==> config.mk <==
export PLATFORM = asap7
export DESIGN_NAME = mem_stage
export DESIGN_NICKNAME = d
export VERILOG_FILES = /design/src/rtl/mem_stage_pkg.sv /design/src/rtl/mem_stage_load_align.sv /design/src/rtl/mem_stage.sv
export SDC_FILE = /design/constraint.sdc
export NUM_CORES = 1
export LEC_CHECK = 0
export BUFFER_PORTS_ARGS = -buffer_cell BUFx2_ASAP7_75t_R
export CAP_MARGIN = 10
export CORE_ASPECT_RATIO = 1.2
export CORE_UTILIZATION = 41
export CORNER = WC
export CTS_CLUSTER_DIAMETER = 25
export DETAILED_ROUTE_END_ITERATION = 8
export GPL_TIMING_DRIVEN = 0
export PLACE_DENSITY = 0.85
export SKIP_CTS_REPAIR_TIMING = 1
export SYNTH_ARGS = -nofsm -noshare
export SYNTH_HDL_FRONTEND = slang
export SYNTH_HIERARCHICAL = 1
export SYNTH_MINIMUM_KEEP_SIZE = 0
export SYNTH_SLANG_ARGS = --single-unit
export TNS_END_PERCENT = 10
==> constraint.sdc <==
# times in ps, capacitances in fF
create_clock -name clk -period 465 [get_ports clk]
set_clock_uncertainty 10 [all_clocks]
set_input_delay 139.5 -clock clk [delete_from_list [all_inputs] [get_ports clk]]
set_output_delay 139.5 -clock clk [all_outputs]
set_load 5 [all_outputs]
==> src/rtl/mem_stage_pkg.sv <==
// Shared definitions for the memory pipeline stage: access size codes,
// handshake FSM states, write-back source selects and a size decoder.
// No ports; imported by mem_stage and mem_stage_load_align.
package mem_stage_pkg;

  localparam int DW = 32;

  // funct3 size codes carried on EX_mem_op_i
  typedef enum logic [2:0] {
    MEM_B  = 3'b000,
    MEM_H  = 3'b001,
    MEM_W  = 3'b010,
    MEM_BU = 3'b100,
    MEM_HU = 3'b101
  } mem_op_e;

  typedef enum logic [1:0] {
    IDLE   = 2'd0,
    WAIT_G = 2'd1,
    WAIT_R = 2'd2
  } state_e;

  // write-back source selects, passed through to MEM/WB untouched
  typedef enum logic [1:0] {
    SEL_ALU = 2'b00,
    SEL_MEM = 2'b01,
    SEL_PC4 = 2'b10
  } sel_to_reg_e;

  typedef enum logic [1:0] {
    SZ_B = 2'd0,
    SZ_H = 2'd1,
    SZ_W = 2'd2
  } size_e;

  // Unsupported codes (011, 110, 111) fall into the word case.
  function automatic size_e op_size(input logic [2:0] op);
    case (op)
      MEM_B, MEM_BU: return SZ_B;
      MEM_H, MEM_HU: return SZ_H;
      default:       return SZ_W;
    endcase
  endfunction

endpackage

==> src/rtl/mem_stage_load_align.sv <==
// Load data formatter: shifts the read word down to the addressed lane and extends it.
// Latency: combinational. Backpressure: none (pure function of its inputs).
// Ports: rdata (read word), off (byte offset), mem_op (size code), data (formatted result).
module mem_stage_load_align
  import mem_stage_pkg::*;
(
  input  logic [31:0] rdata,
  input  logic [1:0]  off,
  input  logic [2:0]  mem_op,
  output logic [31:0] data
);

  logic [31:0] shifted;

  always_comb begin
    shifted = rdata >> {off, 3'b000};
    case (mem_op)
      MEM_B:   data = {{24{shifted[7]}}, shifted[7:0]};
      MEM_H:   data = {{16{shifted[15]}}, shifted[15:0]};
      MEM_BU:  data = {24'd0, shifted[7:0]};
      MEM_HU:  data = {16'd0, shifted[15:0]};
      default: data = shifted;
    endcase
  end

endmodule

==> src/rtl/mem_stage.sv <==
// Memory pipeline stage: issues loads/stores on a req/gnt/rvalid port and fills the MEM/WB register.
// Latency: ALU ops 1 cycle; loads 1 cycle plus grant and read-data wait cycles.
// Backpressure: stall_o freezes all upstream stages while an access is pending; MEM/WB gets bubbles.
// Ports: EX_* execute results in; dmem_* data-memory port; stall_o; MEM_fwd_data_o (comb);
//        MEM_* registered MEM/WB outputs including a one-cycle misalignment pulse.
module mem_stage
  import mem_stage_pkg::*;
#(
  parameter int DATA_WIDTH = 32
) (
  input  logic                  clk,
  input  logic                  rst,
  input  logic [DATA_WIDTH-1:0] EX_alu_result_i,
  input  logic [DATA_WIDTH-1:0] EX_rs2_data_i,
  input  logic [4:0]            EX_rd_add_i,
  input  logic                  EX_regwrite_i,
  input  logic [1:0]            EX_sel_to_reg_i,
  input  logic                  EX_RD_mem_i,
  input  logic                  EX_WR_mem_i,
  input  logic [2:0]            EX_mem_op_i,
  input  logic [DATA_WIDTH-1:0] EX_pc_i,
  output logic                  dmem_req_o,
  output logic                  dmem_we_o,
  output logic [DATA_WIDTH-1:0] dmem_addr_o,
  output logic [3:0]            dmem_be_o,
  output logic [DATA_WIDTH-1:0] dmem_wdata_o,
  input  logic                  dmem_gnt_i,
  input  logic                  dmem_rvalid_i,
  input  logic [DATA_WIDTH-1:0] dmem_rdata_i,
  output logic                  stall_o,
  output logic [DATA_WIDTH-1:0] MEM_fwd_data_o,
  output logic [4:0]            MEM_rd_add_o,
  output logic                  MEM_regwrite_o,
  output logic [1:0]            MEM_sel_to_reg_o,
  output logic [DATA_WIDTH-1:0] MEM_alu_result_o,
  output logic [DATA_WIDTH-1:0] MEM_load_data_o,
  output logic [DATA_WIDTH-1:0] MEM_pc_o,
  output logic                  MEM_misalign_o
);

  state_e      state_q, state_d;
  size_e       size;
  logic [1:0]  off;
  logic        is_load, is_store, is_mem, misalign, access, load_done;
  logic [31:0] load_data;

  assign off      = EX_alu_result_i[1:0];
  assign size     = op_size(EX_mem_op_i);
  // a load flagged together with a store wins
  assign is_load  = EX_RD_mem_i;
  assign is_store = EX_WR_mem_i & ~EX_RD_mem_i;
  assign is_mem   = is_load | is_store;
  assign misalign = is_mem & (((size == SZ_H) & off[0]) | ((size == SZ_W) & (off != 2'b00)));
  assign access   = is_mem & ~misalign;
  assign load_done = (state_q == WAIT_R) & dmem_rvalid_i;

  assign MEM_fwd_data_o = EX_alu_result_i;

  // Address/data are driven straight from the (frozen) EX inputs, so they stay
  // stable in WAIT_G without extra holding registers.
  assign dmem_addr_o = {EX_alu_result_i[DATA_WIDTH-1:2], 2'b00};
  assign dmem_we_o   = is_store;

  always_comb begin
    dmem_be_o    = 4'b1111;
    dmem_wdata_o = EX_rs2_data_i;
    if (is_store) begin
      case (size)
        SZ_B: begin
          dmem_be_o    = 4'b0001 << off;
          dmem_wdata_o = {4{EX_rs2_data_i[7:0]}};
        end
        SZ_H: begin
          dmem_be_o    = 4'b0011 << off;
          dmem_wdata_o = {2{EX_rs2_data_i[15:0]}};
        end
        default: ;
      endcase
    end
  end

  // FSM: state register
  always_ff @(posedge clk) begin
    if (rst) state_q <= IDLE;
    else     state_q <= state_d;
  end

  // FSM: next state
  always_comb begin
    state_d = state_q;
    case (state_q)
      IDLE: begin
        if (access) begin
          if (!dmem_gnt_i)   state_d = WAIT_G;
          else if (is_load)  state_d = WAIT_R;
        end
      end
      WAIT_G: if (dmem_gnt_i)    state_d = is_load ? WAIT_R : IDLE;
      WAIT_R: if (dmem_rvalid_i) state_d = IDLE;
      default: state_d = IDLE;
    endcase
  end

  // FSM: outputs. Stall drops in the cycle the access completes (store grant
  // or read data), so the instruction retires into MEM/WB on that edge.
  always_comb begin
    dmem_req_o = 1'b0;
    stall_o    = 1'b0;
    case (state_q)
      IDLE: begin
        dmem_req_o = access;
        stall_o    = access & ~(dmem_gnt_i & is_store);
      end
      WAIT_G: begin
        dmem_req_o = 1'b1;
        stall_o    = ~(dmem_gnt_i & is_store);
      end
      WAIT_R:  stall_o = ~dmem_rvalid_i;
      default: ;
    endcase
    if (rst) begin
      dmem_req_o = 1'b0;
      stall_o    = 1'b0;
    end
  end

  mem_stage_load_align u_load_align (
    .rdata  (dmem_rdata_i),
    .off    (off),
    .mem_op (EX_mem_op_i),
    .data   (load_data)
  );

  // MEM/WB register. A bubble is all-zero, the same as the reset value.
  always_ff @(posedge clk) begin
    if (rst || stall_o) begin
      MEM_rd_add_o     <= '0;
      MEM_regwrite_o   <= 1'b0;
      MEM_sel_to_reg_o <= '0;
      MEM_alu_result_o <= '0;
      MEM_load_data_o  <= '0;
      MEM_pc_o         <= '0;
      MEM_misalign_o   <= 1'b0;
    end else begin
      MEM_rd_add_o     <= EX_rd_add_i;
      MEM_regwrite_o   <= EX_regwrite_i & ~misalign;
      MEM_sel_to_reg_o <= EX_sel_to_reg_i;
      MEM_alu_result_o <= EX_alu_result_i;
      MEM_load_data_o  <= load_done ? load_data : '0;
      MEM_pc_o         <= EX_pc_i;
      MEM_misalign_o   <= misalign;
    end
  end

endmodule

; Yosys cells after proc, flatten, opt, wreduce, memory -nomap -nowiden
; Cells that the tools add are included.
[word_totals]
ff_bits = 107
latch_bits = 0
mem_bits_rw = 0
rom_bits = 0
input_bits = 145
out_inout_bits = 208
word_cells = 64
mem_count = 0
[op_classes]
add_sub_neg = 0
n_mul = 0
div_mod_pow = 0
order_cmp = 0
n_eq_ne = 11
shifts = 3
mux = 17
bitwise_logic = 16
reduce_logical = 9
[op_table]
columns = op, count
row1 = $pmux 32 s4, 1
row2 = $pmux 32 s2, 1
row3 = $mux 32, 1
row4 = $shr 32x5->32, 1
row5 = $mux 2, 6
row6 = $and 1x1->1, 9
row7 = $pmux 4 s2, 1
row8 = $eq 3x3->1 const B, 2
row9 = $ne 2x2->1 const B, 3
row10 = $pmux 2 s3, 1
row11 = $reduce_or 2->1, 3
row12 = $not 1->1, 5
row13 = $eq 2x1->1 const B, 2
row14 = $eq 2x2->1 const B, 2
row15 = $logic_not 2->1, 2
row16 = $mux 4, 1
row17 = $pmux 2 s2, 1
row18 = $reduce_and 4->1, 1
row19 = $shl 1x2->4 const A, 1
row20 = $shl 2x2->4 const A, 1
row21 = $eq 3x1->1 const B, 1
row22 = $logic_not 3->1, 1
row23 = $ne 3x3->1 const B, 1
row24 = $pmux 1 s3, 1
row25 = other kinds (5), 7

; Longest topological paths before layout
; Gate-level depths: netlist of the first run.
[depth]
ltp_word = 14
ltp_mapped = 6
mapped_depth_nobuf = 5

; Hierarchy
; The synthesis of the first run kept the hierarchy.
[modules_own_cells]
columns = mod, n_inst, cells_per_inst, area_per_inst_um2, seq_area_each_um2
row1 = mem_stage, 1, 516, 63.336, 31.201
row2 = mem_stage_load_align, 1, 130, 12.437, 0.000

; Worst setup path before layout of the first run
; No wires, ideal clock.
[synth_path]
path_type = input -> output
start = input port EX_RD_mem_i
end = output port dmem_wdata_o[16]
arrival_time_ps = 375.6
slack_ps = -60.1
cell_stages = 6
n_path_buf = 2
cell_sequence = INVx1 > AND3x1 > BUFx2 > BUFx2 > AND2x2 > AO21x1
[synth_between]
elab_chain_cells = 3
[synth_rtl]
columns = element, line_no
row1 = from (decl), mem_stage.sv:18  ; input logic EX_RD_mem_i,
row2 = $not 1->1, mem_stage.sv:51  ; assign is_store = EX_WR_mem_i & ~EX_RD_mem_i;
row3 = $and 1x1->1, mem_stage.sv:51
row4 = $mux 32, mem_stage.sv:67  ; if (is_store) begin
row5 = to (decl), mem_stage.sv:26  ; output logic [DATA_WIDTH-1:0] dmem_wdata_o,
; Every way passes these cells.

; Worst setup path in the final report of the first run
[layout_path]
start = register state_q[0]
end = output port stall_o
[layout_between]
elab_chain_cells = 3
[layout_rtl]
columns = element, line_no
row1 = from (decl), mem_stage.sv:41  ; state_e state_q, state_d;
row2 = from (signal assigned), mem_stage.sv:85  ; else state_q <= state_d;
row3 = $eq 2x2->1 (tied with other cells), mem_stage.sv:109  ; case (state_q)
row4 = $pmux 1 s3 (*), mem_stage.sv:109
row5 = $mux 1 (*), mem_stage.sv:121  ; if (rst) begin
row6 = to (decl), mem_stage.sv:30  ; output logic stall_o,
; Every way passes the cells marked *; elsewhere a longest branch is shown, timed or not.

==> results of run 1 <==
final timing paths:
| path | slack, ps | cells after the start | from | end |
|---|---|---|---|---|
| min reg2reg | 116 | 3 | state_q[1]$_SDFFE_PP0P_ | state_q[1]$_SDFFE_PP0P_ |
| min | 49 | 2 | dmem_gnt_i | state_q[0]$_SDFFE_PP0P_ |
| max | -74 | 6 | state_q[0]$_SDFFE_PP0P_ | stall_o |
| max reg2reg | 29 | 7 | state_q[0]$_SDFFE_PP0P_ | MEM_pc_o[4]$_SDFF_PP0_ |
kinds of logic after synthesis:
logic type	after synthesis	share of synthesized area (%)
AO/OA/AOI/OAI	114	15.4
buffers and inverters	228	19.4
other	1	0.0577
AND/OR/NAND/NOR	196	23.9
flip-flops	107	41.2
synth_stat cells, types with 3 or more instances:
master	count	area [µm²]
INVx1	118	5.16
NOR2x1	7	0.612
OA21x2	11	1.12
BUFx12f	7	1.84
AO21x1	79	6.91
OR3x1	3	0.262
AO221x2	7	1.12
AO221x1	10	1.46
BUFx2	97	7.07
AND2x2	94	8.22
AND3x1	27	2.36
DFFHQNx1	107	31.2
AND3x2	58	5.92
power breakdown:
part           switching (W)  total, W  internal [W]  leakage [nW]
combinational      0.0000904  0.000175     0.0000831          1200
sequential        0.00000281  0.000229      0.000226           287
clock              0.0000708  0.000127     0.0000566          35.1
through the flow:
stage | std cells | hold slack, ps | setup TNS, ps
floorplan | 647 | 88.0 | -442
global placement | 1104 | 90.6 | -5353
detailed placement | 1104 | 96.0 | -5523
CTS | 1120 | 43.5 | -3041
global route | 1132 | 39.9 | -1616
finish | 1132 | 48.7 | -1451
critical path: cells and delay by family (launching register included):
family,cells,cell delay (ps)
AO/OA/AOI/OAI,1,53
buffers and inverters,3,79
flip-flops,1,95
AND/OR/NAND/NOR,2,64
layout make-up:
type | count | area, µm²
Clock inverter | 3 | 0.496
Tie cell | 2 | 0.0875
Multi-Input combinational cell | 310 | 30.2
Buffer | 108 | 9.67
Timing Repair Buffer | 362 | 28.4
Sequential cell | 107 | 31.2
Tap cell | 108 | 3.15
Fill cell | 946 | 70.0
Clock buffer | 13 | 1.71
Inverter | 119 | 5.34
layer usage:
layer / wire, µm / vias up / global-route usage, % / part of all wire (%)
M4: 308 / 197 / 5.92 / 14
M6: 0 / 0 / 0 / 0
M2: 706 / 3173 / 20.1 / 33
M1: - / 2704 / - / -
M5: 197 / 0 / 5.91 / 9.2
M3: 921 / 585 / 18.6 / 43
M7: 0 / - / 0 / 0
flip-flops by register name (all words and copies together), names as in the netlist:
register          count
MEM_pc_o             32
state_q               2
MEM_sel_to_reg_o      2
MEM_misalign_o        1
MEM_regwrite_o        1
MEM_load_data_o      32
MEM_alu_result_o     32
MEM_rd_add_o          5
==> results.env, run 1 <==
ROUTABILITYCONGESTION=0.587
SETUP_VIOL=30
HPWLAFTERDP_UM=1810
MAX-CLOCK-PATH-BUFFERS=2
DRTANTENNAVIOLNETS=0
START_UTIL_PCT=42.0
FINISH.INSTANCE_AREA_UM2=110
DRT_WL_CELL_UM=1.89
CRIT_ARRIVAL_PS=390
TIMING.CRITICAL_PATH.CELLS='INVx1 > OR3x1 > OA31x2 > BUFx12f > NOR2x2 > BUFx6f'
POWER_DENSITY_nW_PER_UM2=4810
CRIT_REQUIRED_PS=316
POST_DP_CELL_AREA_UM2=105
TIMING.FINAL.CRIT_PERIOD_PS=539
VIOLATED_CHECKS='setup timing'
GRT_START_MAX_NET_PINS=18
SYNTHESIS.YOSYS.WARNINGS=33
YS_SEQ_AREA_SHARE_PCT=41.2
FIRST_GLOBAL_VIAS=6304
TRITONCTS='built'
ROUTE.DETAILED.DRC=0
FMAX_MHz=1850
TRITONCTS.NUM_BUFFERS=9
ROUTED_WIRELENGTH_UM=2130
HOLD_CLASS='input port to register'
NUMBER_OF_DRC_MARKERS_IN_ITERATION_0=202
IO_PINS=353
POST-ROUTE-UTIL_PCT=61.2
CRITICAL-PATH-MAX-STAGE-DELAY_PS=95
ANTENNA-DIODE-COUNT=0
VIAS=6659
ROUTED_VIA_DENSITY=5.88
POSTSYNTHAREAPERCELL_UM2=0.117
MAX_CAP_VIOL_COUNT=0
CELLS_AFTER_SYNTHESIS=646
SYN_AREA_UM2=75.8
GRT_USE_TOTAL_PCT=10.2
CRIT_PATH_END_KIND='output port'
DRIVE_ABOVE_1_SHARE_PCT=66.1
LEAKAGE_nW=1520
SETUP.WORST_PATH.START_CLASS='register'
ROOT_BUFFER_CELL='BUFx4'
PATH_CLK_SLEW_PS=44
CRITPATHMAXFANOUT=8
FINISH.NET_COUNT=1164
SYNTHTOLAYOUTAREAGROWTH_PCT=45.6
TIMING.SLEW.HEADROOM_PCT=65.5
FLOORPLAN.DIE_AREA_UM2=243
PLACEABLECOREAREA_UM2=180
TIMING_MAX_TRANSITION_VIOLATIONS_FINAL=0
FINALPOWER_W=0.000531
SYNTH-ASYNC-RESET-RATIO_PCT=0
OUTCOME='finished with violations'
PLACEMENT.SETUP.WORST_SLACK_PS=-157
SYNTHFLOPTYPE='DFFHQNx1'
TRITONCTS_SINKS=107
GRT_FIRST_PASS_WIRELENGTH_UM=3120
WORST_IR_DROP_VDD_uV=1810
RSZ_0062_RAISED_AFTER_GLOBAL_ROUTING='true'
DETAILEDROUTE.FIRSTPASSITERATIONCOUNT=4
WORSTSKEWPAIRLATENCY_PS=96
GLOBAL_ROUTE_CONGESTION_OVERFLOW_TOTAL=0
SYNTH.LIB_CELLS_USED.DISTINCT=28
BUFFER_PORTS.INSERTED=349
WORST_SETUP_PATH_CATEGORY='register to output port'
POSTLAYOUTSETUPSLACKWORST_PS=-74.3
FLOORPLAN.ROWS=54
TIMING.FINAL.CRIT_SHARE_PCT=116
MOSTFREQUENTLAYOUTCELL='BUFx2'
CRITPATHSLOWESTCELL='DFFHQNx1'
FINAL-HOLD-VIOLATION-COUNT=0
SYNTH_SEQ_CELLS=107
DIE_WIDTH_UM=14.4
DIE-HEIGHT_UM=16.9
LAYOUT_COMMON_CELLS='BUFx2 (413), INVx1 (114), DFFHQNx1 (107)'
WORSTMARGINPINSLEW_PS=110
HTREE_NUM_LEVELS=3
No activity file was read; power rests on OpenSTA's default activity.
==> run 2: changes to the inputs <==
--- a/config.mk
+++ b/config.mk
@@ -14,6 +14,7 @@
 export DETAILED_ROUTE_END_ITERATION = 8
 export GPL_TIMING_DRIVEN = 0
 export PLACE_DENSITY = 0.85
+export REMOVE_ABC_BUFFERS = 1
 export SKIP_CTS_REPAIR_TIMING = 1
 export SYNTH_ARGS = -nofsm -noshare
 export SYNTH_HDL_FRONTEND = slang
==> results.env, run 2 (synthesis results as in run 1) <==
ROOT_BUFFER_CELL='BUFx4'
ROUTE.DETAILED.DRC=0  # unchanged
TRITONCTS='built'
TIMING.CRITICAL_PATH.CELLS='BUFx10 > OA21x2 > OA31x2 > OA31x2 > BUFx12f > NOR2x2 > BUFx6f'
POWER_DENSITY_nW_PER_UM2=4970  # +3.2%
CRITICAL-PATH-MAX-STAGE-DELAY_PS=55  # -41 ps
WORSTMARGINPINSLEW_PS=151  # +40.4 ps
CRITPATHMAXFANOUT=34  # +26
ROUTED_WIRELENGTH_UM=2030  # -4.7%
CRITPATHSLOWESTCELL='OA31x2'
GLOBAL_ROUTE_CONGESTION_OVERFLOW_TOTAL=0  # unchanged
WORSTSKEWPAIRLATENCY_PS=99  # +3 ps
HPWLAFTERDP_UM=1600  # -11%
LARGEST_REGISTERS='MEM_alu_result_o: 32 flops, MEM_load_data_o: 32 flops, MEM_pc_o: 32 flops'
DRTANTENNAVIOLNETS=0  # unchanged
FLOORPLAN.ROWS=54  # unchanged
TIMING.FINAL.CRIT_PERIOD_PS=554  # +14.5 ps
MAX_CAP_VIOL_COUNT=0  # unchanged
FINAL-HOLD-VIOLATION-COUNT=0  # unchanged
FMAX_MHz=1810  # -2.6%
DRIVE_ABOVE_1_SHARE_PCT=61.9  # -4.2 points
TRITONCTS.NUM_BUFFERS=9  # unchanged
INTERNAL-POWER_W=0.000336  # -8.1%
HTREE_NUM_LEVELS=3  # unchanged
REG2REG_SETUP_SLACK_PS=49  # +20 ps
TRITONCTS_SINKS=107  # unchanged
START_UTIL_PCT=42.0  # unchanged
WORST_IR_DROP_VDD_uV=1760  # -2.8%
PLACED_CELLS_INCL_TAPS=1000  # -9.4%
COMB_POWER_SHARE_PCT=31.1  # -1.8 points
SHARE_SEQ_OF_TOTAL_POWER_PCT=45.2  # +2.1 points
MOSTFREQUENTLAYOUTCELL='BUFx2'
GRT_FIRST_PASS_WIRELENGTH_UM=2940  # -5.9%
DRT_WL_CELL_UM=1.97  # +4.8%
MAX-CLOCK-PATH-BUFFERS=2  # unchanged
LEAKAGE_nW=1370  # -9.7%
FINALPOWER_W=0.000507  # -4.6%
DETAILEDROUTE.FIRSTPASSITERATIONCOUNT=4  # unchanged
TIMING_MAX_TRANSITION_VIOLATIONS_FINAL=0  # unchanged
FINISH.NET_COUNT=1062  # -8.8%
DIE_WIDTH_UM=14.4  # unchanged
CLOCKPOWERSHARE_PCT=23.7  # -0.3 points
SWITCHING_PORTION_OF_TOTAL_POWER_PCT=33.5  # +2.6 points
OUTCOME='finished with violations'
CRIT_PATH_END_KIND='output port'
POSTLAYOUTSETUPSLACKWORST_PS=-88.8  # -14.5 ps
STDCELL_COUNT=1030  # -9.0%
FIRST_GLOBAL_VIAS=5841  # -7.3%
PATH_CLK_SLEW_PS=53  # +9 ps
GRT_USE_TOTAL_PCT=9.38  # -0.79 points
PLACEMENT.SETUP.WORST_SLACK_PS=-221  # -64.5 ps
BUFFER_PORTS.INSERTED=350  # +0.29%
IO_PINS=353  # unchanged
WORST_SETUP_PATH_CATEGORY='input port to output port'
ROUTED_VIA_DENSITY=6.01  # +2.2%
NUMBER_OF_DRC_MARKERS_IN_ITERATION_0=146  # -28%
TIMING.FINAL.CRIT_SHARE_PCT=119  # +3.1 points
TOTAL_SWITCHING_POWER_W=0.000170  # +3.5%
SETUP.WORST_PATH.START_CLASS='input port'
CRIT_REQUIRED_PS=316  # about the same
VIOLATED_CHECKS='setup timing'
RSZ_0062_RAISED_AFTER_GLOBAL_ROUTING='true'
LAYOUT_COMMON_CELLS='BUFx2 (321), INVx1 (111), DFFHQNx1 (107)'
SYNTHTOLAYOUTAREAGROWTH_PCT=34.6
SETUP_VIOL=28  # -6.7%
CRIT_ARRIVAL_PS=404  # +15 ps
ANTENNA-DIODE-COUNT=0  # unchanged
ROUTABILITYCONGESTION=0.598  # +1.9%
GRT_START_MAX_NET_PINS=39  # +21
CPMOSTUSEDCELL='OA31x2'
FLOORPLAN.DIE_AREA_UM2=243  # unchanged
HOLD_CLASS='input port to register'
PLACEABLECOREAREA_UM2=180  # unchanged
DIE-HEIGHT_UM=16.9  # unchanged
TIMING.SLEW.HEADROOM_PCT=52.9  # -13 points
VIAS=6190  # -7.0%
POST-ROUTE-UTIL_PCT=56.6  # -4.6 points
## run 2: path summary, 6_finish.rpt
path | start | to | cells past startpoint
worst max-delay path | EX_alu_result_i[0] | stall_o | 7
worst min-delay path | dmem_gnt_i | state_q[0]$_SDFFE_PP0P_ | 2
worst max register to register | state_q[0]$_SDFFE_PP0P_ | MEM_alu_result_o[24]$_SDFF_PP0_ | 6
worst min register to register | state_q[1]$_SDFFE_PP0P_ | state_q[1]$_SDFFE_PP0P_ | 3
## run 2: metrics by stage
stage | hold slack (ps) | instance area, µm² | TNS [ps]
2_1_floorplan | 86.9 | 66.3 | -16467
4_1_cts | 38.2 | 98.4 | -5745
6_report | 42.1 | 102 | -836
3_5_place_dp | 92.8 | 96.1 | -15684
5_1_grt | 34.3 | 102 | -970
3_3_place_gp | 91.0 | 95.0 | -36749
## run 2: final cells by class
class,count,area [µm²]
flip-flops and latches,107,31.2
tie cells,2,0.0875
clock inverters,6,1.31
repair buffers,364,28.9
well taps,108,3.15
clock buffers,10,1.04
fillers,926,78.3
multi-input cells,314,30.7
inverters,119,5.53
## run 2: routing by layer
| metal | share of wire, % | wire [µm] | track usage (%) | up-vias |
|---|---|---|---|---|
| M3 | 45 | 925 | 18.1 | 559 |
| M5 | 6.9 | 140 | 4.50 | 0 |
| M7 | 0 | 0 | 0 | - |
| M2 | 32 | 646 | 17.7 | 2978 |
| M6 | 0 | 0 | 0 | 0 |
| M1 | - | - | - | 2508 |
| M4 | 16 | 322 | 6.09 | 145 |
## run 2: power by group through the flow
stage          registers [W]   logic, W  clock network, W
6_report            0.000229   0.000158          0.000120
5_1_grt             0.000229   0.000163          0.000128
4_1_cts             0.000229   0.000150          0.000122
3_5_place_dp        0.000238   0.000150                 0
3_3_place_gp        0.000238   0.000147                 0
2_1_floorplan       0.000238  0.0000797                 0
## run 2: worst max-delay path: cells and delay by family
| family | cells | cell delay, ps |
|---|---|---|
| AO/OA/AOI/OAI | 3 | 141 |
| buffers and inverters | 3 | 104 |
| AND/OR/NAND/NOR | 1 | 13 |
==> run 3: changes to the inputs <==
--- a/config.mk
+++ b/config.mk
@@ -5,7 +5,7 @@
 export SDC_FILE = /design/constraint.sdc
 export NUM_CORES = 1
 export LEC_CHECK = 0
-export BUFFER_PORTS_ARGS = -buffer_cell BUFx2_ASAP7_75t_R
+export BUFFER_PORTS_ARGS = -buffer_cell BUFx4_ASAP7_75t_R
 export CAP_MARGIN = 10
 export CORE_ASPECT_RATIO = 1.2
 export CORE_UTILIZATION = 41
==> results.env, run 3 (synthesis results as in run 1) <==
STDCELL_COUNT=1031  # +0.097%
DIE_WIDTH_UM=14.4  # unchanged
MAX-CLOCK-PATH-BUFFERS=2  # unchanged
SETUP.WORST_PATH.START_CLASS='input port'
TIMING.SLEW.HEADROOM_PCT=21.8  # -31 points
WL_M4_UM=341  # +5.9%
CRITPATHMAXFANOUT=23  # -32%
NUMBER_OF_DRC_MARKERS_IN_ITERATION_0=121  # -17%
RSZ_0062_RAISED_AFTER_GLOBAL_ROUTING='true'
LAYOUT.AREA.SEQ_UM2=31.2  # unchanged
LARGEST_REGISTERS='MEM_alu_result_o: 32 flops, MEM_load_data_o: 32 flops, MEM_pc_o: 32 flops'
PLACEABLECOREAREA_UM2=180  # unchanged
BUFFER_PORTS.INSERTED=350  # unchanged
MOSTFREQUENTLAYOUTCELL='BUFx4'
IO_PINS=353  # unchanged
PLACEMENT.SETUP.WORST_SLACK_PS=-180  # +40.8 ps
PATH_CLK_SLEW_PS=51  # -2 ps
DETAIL_ROUTE.WIRELENGTH.M2_UM=646  # unchanged
ROUTABILITYCONGESTION=0.608  # +1.6%
CRIT_PATH_END_KIND='output port'
FINALPOWER_W=0.000526  # +3.8%
SYNTHTOLAYOUTAREAGROWTH_PCT=48.2
POST-ROUTE-UTIL_PCT=62.3  # +5.7 points
DRTANTENNAVIOLNETS=0  # unchanged
M3_WIRELENGTH_UM=958  # +3.6%
VIAS=6220  # +0.48%
ROUTED_WIRELENGTH_UM=2080  # +2.4%
TRITONCTS.NUM_BUFFERS=9  # unchanged
POSTLAYOUTSETUPSLACKWORST_PS=-79.8  # +8.97 ps
GLOBAL_ROUTE_CONGESTION_OVERFLOW_TOTAL=0  # unchanged
FINALHOLDWORSTSLACK_PS=45.9  # +3.85 ps
FILL_CELLS=888  # -4.1%
LEAKAGE_nW=1720  # +25%
MULTIINPUTGATEAREA_UM2=30.3  # -1.6%
DRIVE_ABOVE_1_SHARE_PCT=61.9  # -0.067 points
WORST_SETUP_PATH_CATEGORY='input port to output port'
CRIT_ARRIVAL_PS=395  # -9 ps
FINAL-HOLD-VIOLATION-COUNT=0  # unchanged
HTREE_NUM_LEVELS=3  # unchanged
TRITONCTS='built'
GRT_START_MAX_NET_PINS=35  # -10%
WORSTMARGINPINSLEW_PS=250  # +99.3 ps
ROOT_BUFFER_CELL='BUFx4'
HPWLAFTERDP_UM=1690  # +5.1%
FLOORPLAN.DIE_AREA_UM2=243  # unchanged
WORSTSKEWPAIRLATENCY_PS=100  # about the same
ANTENNA-DIODE-COUNT=0  # unchanged
MAX_CAP_VIOL_COUNT=0  # unchanged
FIRST_GLOBAL_VIAS=5873  # +0.55%
POWER_DENSITY_nW_PER_UM2=4680  # -5.7%
ROUTE.DETAILED.DRC=0  # unchanged
TIMING.FINAL.CRIT_SHARE_PCT=117  # -1.9 points
DETAILEDROUTE.FIRSTPASSITERATIONCOUNT=3  # -1
ROUTED.TOP_LAYER='M5'
HOLD_CLASS='input port to register'
GRT_USE_TOTAL_PCT=9.80  # +0.42 points
VIOLATED_CHECKS='setup timing'
FINISH.NET_COUNT=1063  # +0.094%
FMAX_MHz=1840  # +1.6%
START_UTIL_PCT=42.0  # unchanged
DIE-HEIGHT_UM=16.9  # unchanged
CRIT_REQUIRED_PS=316  # about the same
TIMING_MAX_TRANSITION_VIOLATIONS_FINAL=0  # unchanged
LAYOUT_COMMON_CELLS='BUFx4 (330), INVx1 (112), DFFHQNx1 (107)'
SETUP_VIOL=30  # +7.1%
OUTCOME='finished with violations'
TIMING.FINAL.CRIT_PERIOD_PS=545  # -8.97 ps
TRITONCTS_SINKS=107  # unchanged
FLOORPLAN.ROWS=54  # unchanged
WORST_IR_DROP_VDD_uV=2020  # +15%
ROUTED_VIA_DENSITY=6.03  # +0.39%
PLACED_CELLS_INCL_TAPS=1003  # +0.30%
DRT_WL_CELL_UM=2.02  # +2.3%
GRT_FIRST_PASS_WIRELENGTH_UM=3030  # +3.1%
==> run 3: report_power, final <==
part	internal (W)	total (W)	switching (W)	leakage (nW)
combinational	0.0000938	0.000182	0.0000871	1410
clock	0.0000375	0.000115	0.0000774	28.5
sequential	0.000226	0.000229	0.00000282	287
total	0.000357	0.000526	0.000167	1720
==> run 3: critical path: stages <==
cell	delay [ps]
BUFx6f	33
AND2x2	43
OA31x2	46
OA31x2	53
BUFx12f	31
NOR2x2	13
BUFx6f	32
==> run 3: per-stage QoR <==
step           TNS (ps)  instance area, µm²
2_1_floorplan    -16467                66.3
6_report          -1058                 112
3_5_place_dp     -10872                 107
4_1_cts           -4936                 109
5_1_grt           -1202                 112
3_3_place_gp     -37598                 105
==> run 3: path summary, 6_finish.rpt <==
kind,from,end,slack (ps),depth (start not counted)
setup / recovery,EX_alu_result_i[1],stall_o,-80,7
hold / removal,dmem_gnt_i,state_q[0]$_SDFFE_PP0P_,46,2
setup reg to reg,state_q[0]$_SDFFE_PP0P_,MEM_alu_result_o[19]$_SDFF_PP0_,64,6
hold reg to reg,state_q[1]$_SDFFE_PP0P_,state_q[1]$_SDFFE_PP0P_,112,3
==> run 3: metal layers <==
layer	up-vias	track usage, %
M5	0	4.06
M1	2506	-
M3	500	19.5
M7	-	0
M6	0	0
M2	3076	17.3
M4	138	7.36
==> run 3: final cells by class <==
cell class                 instances  share of cell area, %
inverter                         119                   4.83
sequential                       107                   27.8
clock buffer                      10                  0.883
multi-input combinational        312                   26.9
tie                                2                 0.0779
tap                              108                   2.80
clock inverter                     6                  0.935
timing repair buffer             367                   35.7
